### config.mk
export PLATFORM = ihp-sg13g2
export DESIGN_NAME = mem_arbiter
export DESIGN_NICKNAME = d
export VERILOG_FILES = /design/src/rtl/mem_arbiter.sv
export SDC_FILE = /design/constraint.sdc
export NUM_CORES = 1
export LEC_CHECK = 0
export ABC_CLOCK_PERIOD_IN_PS = 800
export BUFFER_PORTS_ARGS = -buffer_cell sg13g2_buf_2
export CORE_AREA = 18 18 81 84
export DETAILED_ROUTE_END_ITERATION = 8
export DIE_AREA = 0 0 99 102
export PLACE_DENSITY = 0.35
export REMOVE_ABC_BUFFERS = 1
export SLEW_MARGIN = 10
export SYNTH_ARGS = -nofsm -noshare
export SYNTH_HDL_FRONTEND = slang
export SYNTH_SLANG_ARGS = --single-unit
### constraint.sdc
create_clock -name clk -period 0.8 [get_ports clk]
set_input_delay 0.04 -clock clk [delete_from_list [all_inputs] [get_ports clk]]
set_output_delay 0.04 -clock clk [all_outputs]
set_load 0.005 [all_outputs]
### src/rtl/mem_arbiter.sv
// Arbitrates one memory port between instruction fetch and the data port, sequencing MAR/MDR/write-enable.
// Define MEM_ARBITER_RR_EN for round-robin arbitration; the default build uses fixed data-over-fetch priority.
module mem_arbiter (
   input  logic       clk,
   input  logic       reset,
   input  logic       fReq,
   input  logic       dReq,
   input  logic       dWE,
   output logic [1:0] busSel,
   output logic       ldMAR,
   output logic       ldMDR,
   output logic       selMDR,
   output logic       memWE,
   output logic       fAck,
   output logic       dAck,
   output logic       busy
);

   localparam logic [2:0] IDLE = 3'd0;
   localparam logic [2:0] ADDR = 3'd1;
   localparam logic [2:0] RD   = 3'd2;
   localparam logic [2:0] WDAT = 3'd3;
   localparam logic [2:0] WR   = 3'd4;
   localparam logic [2:0] DONE = 3'd5;

   logic [2:0] state;
   logic [2:0] state_nxt;
   logic       win_data;
   logic       win_we;
   logic       grant_data;
   logic       any_req;

   assign any_req = fReq | dReq;

`ifdef MEM_ARBITER_RR_EN
   // prio_data=1 means the data port wins a tie; it points away from the last grant.
   logic prio_data;

   always_ff @(posedge clk or posedge reset) begin
      if (reset) begin
         prio_data <= 1'b1;
      end else if (state == IDLE && any_req) begin
         prio_data <= ~grant_data;
      end
   end

   assign grant_data = dReq & (~fReq | prio_data);
`else
   assign grant_data = dReq;
`endif

   always_comb begin
      state_nxt = state;
      case (state)
         IDLE:    if (any_req) state_nxt = ADDR;
         ADDR:    state_nxt = win_we ? WDAT : RD;
         RD:      state_nxt = DONE;
         WDAT:    state_nxt = WR;
         WR:      state_nxt = DONE;
         DONE:    state_nxt = IDLE;
         default: state_nxt = IDLE;
      endcase
   end

   // Winner and direction are frozen at grant so later input changes cannot alter the transaction.
   always_ff @(posedge clk or posedge reset) begin
      if (reset) begin
         state    <= IDLE;
         win_data <= 1'b1;
         win_we   <= 1'b0;
      end else begin
         state <= state_nxt;
         if (state == IDLE && any_req) begin
            win_data <= grant_data;
            win_we   <= grant_data & dWE;
         end
      end
   end

   always_comb begin
      busSel = 2'd0;
      ldMAR  = 1'b0;
      ldMDR  = 1'b0;
      selMDR = 1'b0;
      memWE  = 1'b0;
      fAck   = 1'b0;
      dAck   = 1'b0;
      busy   = (state != IDLE);
      case (state)
         ADDR: begin
            busSel = win_data ? 2'd2 : 2'd1;
            ldMAR  = 1'b1;
         end
         RD: begin
            ldMDR  = 1'b1;
            selMDR = 1'b1;
         end
         WDAT: begin
            busSel = 2'd3;
            ldMDR  = 1'b1;
         end
         WR: begin
            memWE = 1'b1;
         end
         DONE: begin
            fAck = ~win_data;
            dAck = win_data;
         end
         default: ;
      endcase
   end

endmodule
# After elaboration in Yosys (flattened, before gate mapping)
# Index checks and enable logic that the tools add are counted.
[totals] regBits=5 n_memories=0 latch_bits=0 mem_bits_rw=0 rom_bits=0 in_bits=5 out_inout_bits=9
[op_classes] div=0 shifts=0 add_sub_neg=0 bitwise=3 n_eq_ne=6 n_mux=11 n_lt_le_gt_ge=0 n_reduce_logical=5 n_mul=0
[op_table] operator="$pmux 3 s4" count=1
[op_table] operator="$mux 1" count=7
[op_table] operator="$eq 3x2->1 const B" count=2
[op_table] operator="$eq 3x3->1 const B" count=2
[op_table] operator="$pmux 2 s2" count=1
[op_table] operator="$reduce_or 2->1" count=2
[op_table] operator="$eq 3x1->1 const B" count=1
[op_table] operator="$logic_not 3->1" count=1
[op_table] operator="$mux 3" count=1
[op_table] operator="$reduce_bool 3->1" count=1
[op_table] operator="$mux 2" count=1
[op_table] operator="$ne 2x2->1 const B" count=1
[op_table] operator="$and 1x1->1" count=1
[op_table] operator="$logic_and 1x1->1" count=1
[op_table] operator="$not 1->1" count=1
[op_table] operator="$or 1x1->1" count=1

# Depth between registers and ports, before layout
# Gate-level depths: netlist of run 1.
[logic_depth] word_depth=3 mapped_depth=3

# Least setup slack after synthesis of run 1
# No wires, ideal clock.
[synth_timing] kind="reg2reg" from="register state[0]" to="register state[0]" path_stages_with_launch=4 slack_ps=116 synth_period_minus_slack_ps=684 arrival_time_ps=567 path_buffers=0 cell_sequence="dfrbpq_1 -> nand2b_1 -> o21ai_1 -> a21o_1"
[synth_via] elab_chain_cells=3 elab_cells_between_ends=8 classes_between="eq/ne (5); mux (1); reduce/logical (2)"
[synth_lines] element="start, declared" line_no="26" rtl="logic [2:0] state;"
[synth_lines] element="start signal, assigned" line_no="72" rtl="state <= state_nxt;"
[synth_lines] element="$eq 3x3->1 or $eq 3x2->1 (tied branches)" line_no="54" rtl="case (state)"
[synth_lines] element="$reduce_or 2->1 (no line)"
[synth_lines] element="$pmux 3 s4" line_no="54"
# Parallel ways exist; a longest one is shown, timed or not.
# A chain may end at the register's enable or synchronous reset.

# Worst setup path after layout of run 1
[layout_timing] from="register state[0]" to="output fAck"
[layout_via] elab_chain_cells=2
[layout_lines] element="$eq 3x3->1" line_no="89" rtl="case (state)"
[layout_lines] element="$mux 1" line_no="89"
[layout_lines] element="end, declared" line_no="14" rtl="output logic fAck,"
# No other way between the ends.

==> results.cfg, run 1 <==
[critical_path]
cp_slowest_cell = dfrbpq_2
cp-end-kind = output port
path_cells = buf_2, inv_1, nor3_1, buf_2
arrival_ns = 0.71
cp.buffers_inverters = 3
crit_top_cell = buf_2
start_kind = flop
path_max_fanout = 5
cp.required_ns = 0.76
slowest_delay_ns = 0.21
path_class = flop to output port
cpLargestDelayFamily = buffers and inverters

[yosys]
syn_avg_cell_area_um2 = 14.31
synth_area_leaders = dfrbpq_1, inv_1, nor3_1
ys_ff_latch = 5
synth_area_um2 = 500.8
synth_seq_area_share_pct = 48.92
synth_top_area_share_pct = 48.92
synth_cell_types = 12
syn_inst = 35
ys_warn_count = 1
yosys.area.top_type = dfrbpq_1

[timing]
fmax_mhz = 1336
fin_crit_ns = 0.7486
drv_fanout = 0
setup_slack_ns = 0.05135
tightest_slew_ns = 0.1550
final-setup-viol-count = 0
finClkSkew_ns = 0.003261
finalSetupTns_ns = 0
slew_headroom_pct = 93.82
hold_violations = 0
final_max_slew_viol_count = 0
fin_crit_sh_pct = 93.58

[die]
die_height_um = 102
dieWidth_um = 99
core_area_um2 = 4010
start_util_pct = 12.49
tap_cells = 0
core.rowCount = 17
dieArea_um2 = 10100
ios = 14

[power]
p_int_uw = 839.1
p_per_area_nw_per_um2 = 1721
combPwrFrac_pct = 40.8
p_clk_share_pct = 11.7
switchingPower_uw = 378.7
p_leak_uw = 0.2060
swShare_pct = 31.10
seqPwrFrac_pct = 47.4
ir_worst_vdd_mv = 5.992

[grt]
grt_max_degree = 7
gr-total-overflow = 0
grt_usage_pct = 1.783
antenna_found_initial = 0
grt_pass1_wl_um = 1735
grt_pass1_vias = 282

[placed_design]
gp_congestion = 0.4780
portBuffers = 13
place_ws_ns = 0.08637
place_hpwl_um = 961.9

[detailed_routing]
dr_total_vias = 291
drc = 0
drt_iter0_markers = 16
drt_first_pass_iters = 4
wl_metal4_um = 21
drtAntennaViolNets = 0
metal2_length_um = 628
wl_per_cell_um = 20.21
wl_metal3_um = 502
vias_per_cell = 5.105
routed_wl_um = 1152

[final_layout]
antenna_cells = 0
final_nets = 63
layout_commonest_cell = buf_2
layout_common_cells = buf_2, inv_1, nor2_1
fillers = 312
syn2layout_area_growth_pct = 41.30
drive_above_1_share_pct = 42.11

[clock_network]
cts.sinks = 5
cts_hold_buf = 0
insertion_delay_ns = 0.14
cts-root-buf = buf_2
tritoncts = done
numCtsBuffers = 3
clk_path_buf_depth = 2
h-tree-depth = 1
clkTransAtPathRegs_ns = 0.04

[job]
max-cap-violations = 0

[run_status]
status = completed

[worst_hold_path]
hold_class = primary input to flop
-- power by group through the flow --
| stage | sequential (uW) | clock [uW] | combinational [uW] |
|---|---|---|---|
| after global routing | 588 | 161 | 567 |
| after floorplan | 563 | 0 | 242 |
| final | 578 | 143 | 497 |
| after CTS | 569 | 145 | 476 |
| after global placement | 571 | 0 | 474 |
| after detailed placement | 571 | 0 | 466 |
-- stage by stage --
stage | hold WS, ns | utilization, % | instances | instance area (um2) | power, uW
global placement | 0.2263 | 15.97 | 51 | 640.5 | 1045
finish | 0.06606 | 17.65 | 57 | 707.6 | 1218
CTS | 0.06567 | 16.88 | 55 | 676.8 | 1190
floorplan | 0.1187 | - | 35 | 500.8 | 804.9
global route | 0.06756 | 17.65 | 57 | 707.6 | 1317
detailed placement | 0.2194 | 15.97 | 51 | 640.5 | 1036
-- state kept, by name (all words and copies together), names as in the netlist --
signal	cells
state	3
win_data	1
win_we	1
-- layout make-up --
class / instances / area, um2 / share of cell area [%]
clock buffers: 3 / 27.22 / 3.846
clock inverters: 1 / 5.443 / 0.7692
inverters: 7 / 38.10 / 5.385
multi-input cells: 23 / 228.6 / 32.31
flip-flops and latches: 5 / 250.4 / 35.38
repair buffers: 18 / 157.9 / 22.31
-- worst register-to-register path, stage by stage (launching register included) --
cell      delay (ns)
dfrbpq_2        0.20
nor3_2          0.16
and3_1          0.16
a21o_1          0.06
-- Yosys cell counts --
| cell | count |
|---|---|
| nor2_1 | 4 |
| nand2_1 | 2 |
| nor3_2 | 1 |
| and3_1 | 1 |
| dfrbpq_1 | 5 |
| inv_1 | 7 |
| a22oi_1 | 1 |
| a21o_1 | 2 |
| nor3_1 | 4 |
| nand2b_1 | 3 |
| a21oi_1 | 2 |
| o21ai_1 | 3 |
-- what timing repair did --
item | in CTS | in global routing
setup endpoints to repair | 3 | 6
gates resized for setup | 2 | 5
setup buffers | 0 | 2
-- cell families (layout without fill, tap and decap cells) --
logic type / Yosys count / after routing / synth area share [%]
AND/OR/NAND/NOR: 15 / 15 / 27.18
buffers and inverters: 7 / 29 / 7.609
AO/OA/AOI/OAI: 8 / 8 / 16.30
flip-flops: 5 / 5 / 48.92
-- layer usage --
layer,GRT usage [%],share of wire (%),up-vias
Metal1,-,-,162
Metal2,4.466,55,125
Metal3,2.824,44,4
Metal4,0,1.8,0
Metal5,0,0,-
-- final timing paths --
path                            slack, ns  endpoint      from  cells after the start
worst min register to register       0.30  state[1]  state[1]                      1
min in group asynchronous            0.20  state[0]     reset                      2
worst min-delay path                 0.07  win_data      dReq                      2
worst max register to register       0.10    win_we  state[2]                      3
max in group asynchronous            0.57  state[1]     reset                      2
worst max-delay path                 0.05      fAck  state[0]                      4
(Power assumes the default switching activity.)
==> inputs of run 2 (changes only) <==
--- a/config.mk
+++ b/config.mk
@@ -7,10 +7,12 @@
 export LEC_CHECK = 0
 export ABC_CLOCK_PERIOD_IN_PS = 800
 export BUFFER_PORTS_ARGS = -buffer_cell sg13g2_buf_2
+export CELL_PAD_IN_SITES_DETAIL_PLACEMENT = 1
+export CELL_PAD_IN_SITES_GLOBAL_PLACEMENT = 1
 export CORE_AREA = 18 18 81 84
 export DETAILED_ROUTE_END_ITERATION = 8
 export DIE_AREA = 0 0 99 102
-export PLACE_DENSITY = 0.35
+export PLACE_DENSITY = 0.42
 export REMOVE_ABC_BUFFERS = 1
 export SLEW_MARGIN = 10
 export SYNTH_ARGS = -nofsm -noshare
==> results.cfg, run 2 (synthesis results as in run 1) <==
[power]
p_int_uw = 860.7
combPwrFrac_pct = 43.0
fin_total_pwr_uw = 1267
switchingPower_uw = 406.5
p_clk_share_pct = 10.9
seqPwrFrac_pct = 46.1
p_per_area_nw_per_um2 = 1738
swShare_pct = 32.08
ir_worst_vdd_mv = 5.907
p_leak_uw = 0.1996

[critical_path]
cp.required_ns = 0.76
path_max_fanout = 6
arrival_ns = 0.72
path_class = flop to output port
start_kind = flop
cp-end-kind = output port

[clock_network]
cts.sinks = 5
insertion_delay_ns = 0.14
clkTransAtPathRegs_ns = 0.04
tritoncts = done
cts_hold_buf = 0
numCtsBuffers = 3
h-tree-depth = 1
cts-root-buf = buf_2
clk_path_buf_depth = 2

[final_layout]
antenna_cells = 0
final_nets = 66
reg_top3 = state (3), win_data (1), win_we (1)
drive_above_1_share_pct = 40.00
layout_commonest_cell = buf_2
largest_register_ffs = 3
syn2layout_area_growth_pct = 45.65
fillers = 324
layout_common_cells = buf_2, inv_1, buf_1
regMostFlops = state

[die]
core_area_um2 = 4010
dieArea_um2 = 10100
core.rowCount = 17
tap_cells = 0
dieWidth_um = 99
start_util_pct = 12.49
die_height_um = 102
ios = 14

[detailed_routing]
drc = 0
drtAntennaViolNets = 0
wl_per_cell_um = 22.88
routed_wl_um = 1373
dr_total_vias = 305
vias_per_cell = 5.083
drt_iter0_markers = 20
drt_first_pass_iters = 2

[timing]
hold_violations = 0
final-setup-viol-count = 0
fin_crit_sh_pct = 94.94
drv_fanout = 0
fin_crit_ns = 0.7595
fin_hold_ws_ns = 0.07112
finClkSkew_ns = 0.0008586
slew_headroom_pct = 93.80
final_max_slew_viol_count = 0
tightest_slew_ns = 0.1554
rsz0062_at_grt = true
setup_slack_ns = 0.04047
fmax_mhz = 1317

[grt]
grt_usage_pct = 2.023
grt_pass1_wl_um = 2001
grt.busiest_layer = Metal2
grt_pass1_vias = 327
grtUsagemetal3_pct = 3.382
grt_max_degree = 7
use_metal2_pct = 4.843
antenna_found_initial = 0
metal4_usage_pct = 0
gr-total-overflow = 0

[placed_design]
place_hpwl_um = 1107
place_ws_ns = 0.07487
gp_congestion = 0.4581
portBuffers = 13

[run_status]
status = completed

[job]
max-cap-violations = 0

[worst_hold_path]
hold_class = primary input to flop
-- run 2: cell types whose count changed in the layout (fill, tap and decap cells not counted) --
cell / change
buf_1: +3
-- run 2: cell type report --
type	instances	area (um2)	area share [%]
Sequential cell	5	250.4	34.33
Multi-Input combinational cell	23	228.6	31.34
Timing Repair Buffer	21	179.6	24.63
Inverter	7	38.10	5.224
Clock buffer	3	27.22	3.731
Clock inverter	1	5.443	0.7463
-- run 2: metal layers --
layer   wire, um  vias to the layer above
Metal4        14                        0
Metal2       763                      135
Metal3       596                        2
Metal1         -                      168
Metal5         0                        -
-- run 2: power groups by stage --
stage               logic [uW]  clock network [uW]  registers, uW
floorplan                  242                   0            563
CTS                        499                 140            582
detailed placement         482                   0            574
finish                     546                 138            584
global route               621                 159            595
global placement           483                   0            568
-- run 2: timing repair --
| item | CTS | global route |
|---|---|---|
| endpoints found under the setup margin | 5 | 6 |
| pin swaps | 0 | 1 |
| setup buffers | 0 | 5 |
| gates resized for setup | 4 | 3 |
| hold endpoints to repair | 0 | 0 |
-- run 2: final timing paths --
path                                from       end  slack [ns]  cells after the start
worst max-delay path            state[2]    selMDR        0.04                      4
worst min-delay path                dReq  win_data        0.07                      2
worst max register to register  state[2]  state[0]        0.07                      4
worst min register to register  state[1]  state[1]        0.29                      1
max in group asynchronous          reset  state[0]        0.57                      2
min in group asynchronous          reset  state[1]        0.21                      2
-- run 2: critical path: stages (launching register included) --
cell and delay [ns]:
dfrbpq_2 0.21, buf_1 0.08, nand2b_1 0.13, nor2_1 0.07
buf_2 0.08
-- run 2: stage by stage --
| step | setup TNS, ns | cells | area, um2 | util, % |
|---|---|---|---|---|
| 3_5_place_dp | 0 | 51 | 640.5 | 15.97 |
| 2_1_floorplan | 0 | 35 | 500.8 | - |
| 6_report | 0 | 60 | 729.4 | 18.19 |
| 3_3_place_gp | 0 | 51 | 640.5 | 15.97 |
| 5_1_grt | -0.09669 | 60 | 729.4 | 18.19 |
| 4_1_cts | 0 | 55 | 682.2 | 17.01 |
==> inputs of run 3 (changes only) <==
--- a/config.mk
+++ b/config.mk
@@ -5,13 +5,13 @@
 export SDC_FILE = /design/constraint.sdc
 export NUM_CORES = 1
 export LEC_CHECK = 0
-export ABC_CLOCK_PERIOD_IN_PS = 800
 export BUFFER_PORTS_ARGS = -buffer_cell sg13g2_buf_2
 export CELL_PAD_IN_SITES_DETAIL_PLACEMENT = 1
 export CELL_PAD_IN_SITES_GLOBAL_PLACEMENT = 1
 export CORE_AREA = 18 18 81 84
 export DETAILED_ROUTE_END_ITERATION = 8
 export DIE_AREA = 0 0 99 102
+export HOLD_SLACK_MARGIN = 0.15
 export PLACE_DENSITY = 0.42
 export REMOVE_ABC_BUFFERS = 1
 export SLEW_MARGIN = 10
==> results.cfg, run 3 (synthesis results as in run 1) <==
[final_layout]
final_nets = 73
design_area_um2 = 831.0
antenna_cells = 0
layout_commonest_cell = buf_2
regMostFlops = state
largest_register_ffs = 3
reg_top3 = state (3), win_data (1), win_we (1)
final_core_util_pct = 20.72
drive_above_1_share_pct = 41.79
layout_common_cells = buf_2, buf_1, inv_1
syn2layout_area_growth_pct = 65.94

[grt]
gr-total-overflow = 0
antenna_found_initial = 0
grt_pass1_vias = 332
grt_pass1_wl_um = 2080
grt_usage_pct = 2.117
grt_max_degree = 7

[detailed_routing]
drt_first_pass_iters = 4
wl_per_cell_um = 22.36
dr_total_vias = 343
drt_iter0_markers = 13
vias_per_cell = 5.119
drc = 0
routed_wl_um = 1498
drtAntennaViolNets = 0

[critical_path]
cp.buffers_inverters = 1
arrival_ns = 0.78
cp_slowest_cell = dfrbpq_2
start_kind = flop
cpLargestDelayFamily = simple AND/OR/NAND/NOR gates
path_max_fanout = 6
slowest_delay_ns = 0.20
path_cells = buf_1, nor3_2, and3_1, a21o_1
cp.required_ns = 0.83
path_class = flop to flop
cp-end-kind = flop

[placed_design]
place_hpwl_um = 1107
placed_cell_area_um2 = 640.5
place_ws_ns = 0.07487
portBuffers = 13
gp_congestion = 0.4581

[timing]
setup_slack_ns = 0.04652
finalSetupTns_ns = 0
finClkSkew_ns = 0.001454
hold_violations = 0
fmax_mhz = 1327
fin_hold_ws_ns = 0.2103
slew_headroom_pct = 93.70
rsz0062_at_grt = true
fin_crit_ns = 0.7535
drv_fanout = 0
fin_crit_sh_pct = 94.18
final_max_slew_viol_count = 0
tightest_slew_ns = 0.1579
final-setup-viol-count = 0

[clock_network]
clk_path_buf_depth = 2
cts.sinks = 5
numCtsBuffers = 3
tritoncts = done
insertion_delay_ns = 0.14
cts-root-buf = buf_2
clkTransAtPathRegs_ns = 0.04
h-tree-depth = 1

[die]
start_util_pct = 12.49
dieWidth_um = 99
core.rowCount = 17
ios = 14
die_height_um = 102
dieArea_um2 = 10100
core_area_um2 = 4010
tap_cells = 0

[power]
p_per_area_nw_per_um2 = 1610
ir_worst_vdd_mv = 4.729
p_leak_uw = 0.1933

[worst_hold_path]
hold_class = primary input to asynchronous set/reset pin

[run_status]
status = completed

[job]
max-cap-violations = 0
[run 3: what timing repair did]
item,CTS,global route
hold buffers,3,0
pin swaps,0,2
setup buffers,0,9
endpoints found under the setup margin,5,7
hold endpoints to repair,2,0
resized for setup,4,7
[run 3: final cells by class]
cell class              count  area (um2)
repair buffers             28       257.6
clock buffers               3       27.22
clock inverters             1       5.443
fillers                   324        3179
multi-input cells          23       252.2
inverters                   7       38.10
flip-flops and latches      5       250.4
[run 3: worst paths after layout]
kind / depth (start not counted) / end / from / slack [ns]
hold / removal: 2 / state[1] / reset / 0.21
max in group asynchronous: 2 / state[0] / reset / 0.57
min in group clk: 1 / win_we / win_we / 0.31
setup reg to reg: 4 / win_we / state[2] / 0.05
hold reg to reg: 1 / win_we / win_we / 0.31
setup / recovery: 4 / win_we / state[2] / 0.05
[run 3: report_power, final]
part | switching (uW) | internal, uW | total [uW]
sequential | 72.6 | 508 | 581
clock | 60.5 | 77.2 | 138
combinational | 307 | 312 | 619
[run 3: routing by layer]
metal | wire length (um) | up-vias | GRT usage [%]
Metal1 | - | 182 | -
Metal2 | 858 | 155 | 5.313
Metal5 | 0 | - | 0
Metal4 | 14 | 0 | 0
Metal3 | 626 | 6 | 3.344
[run 3: per-stage QoR]
step	instances	total power (uW)
after CTS	58	1230
after floorplan	35	804.9
after detailed placement	51	1056
after global routing	67	1446
after global placement	51	1052
final	67	1338
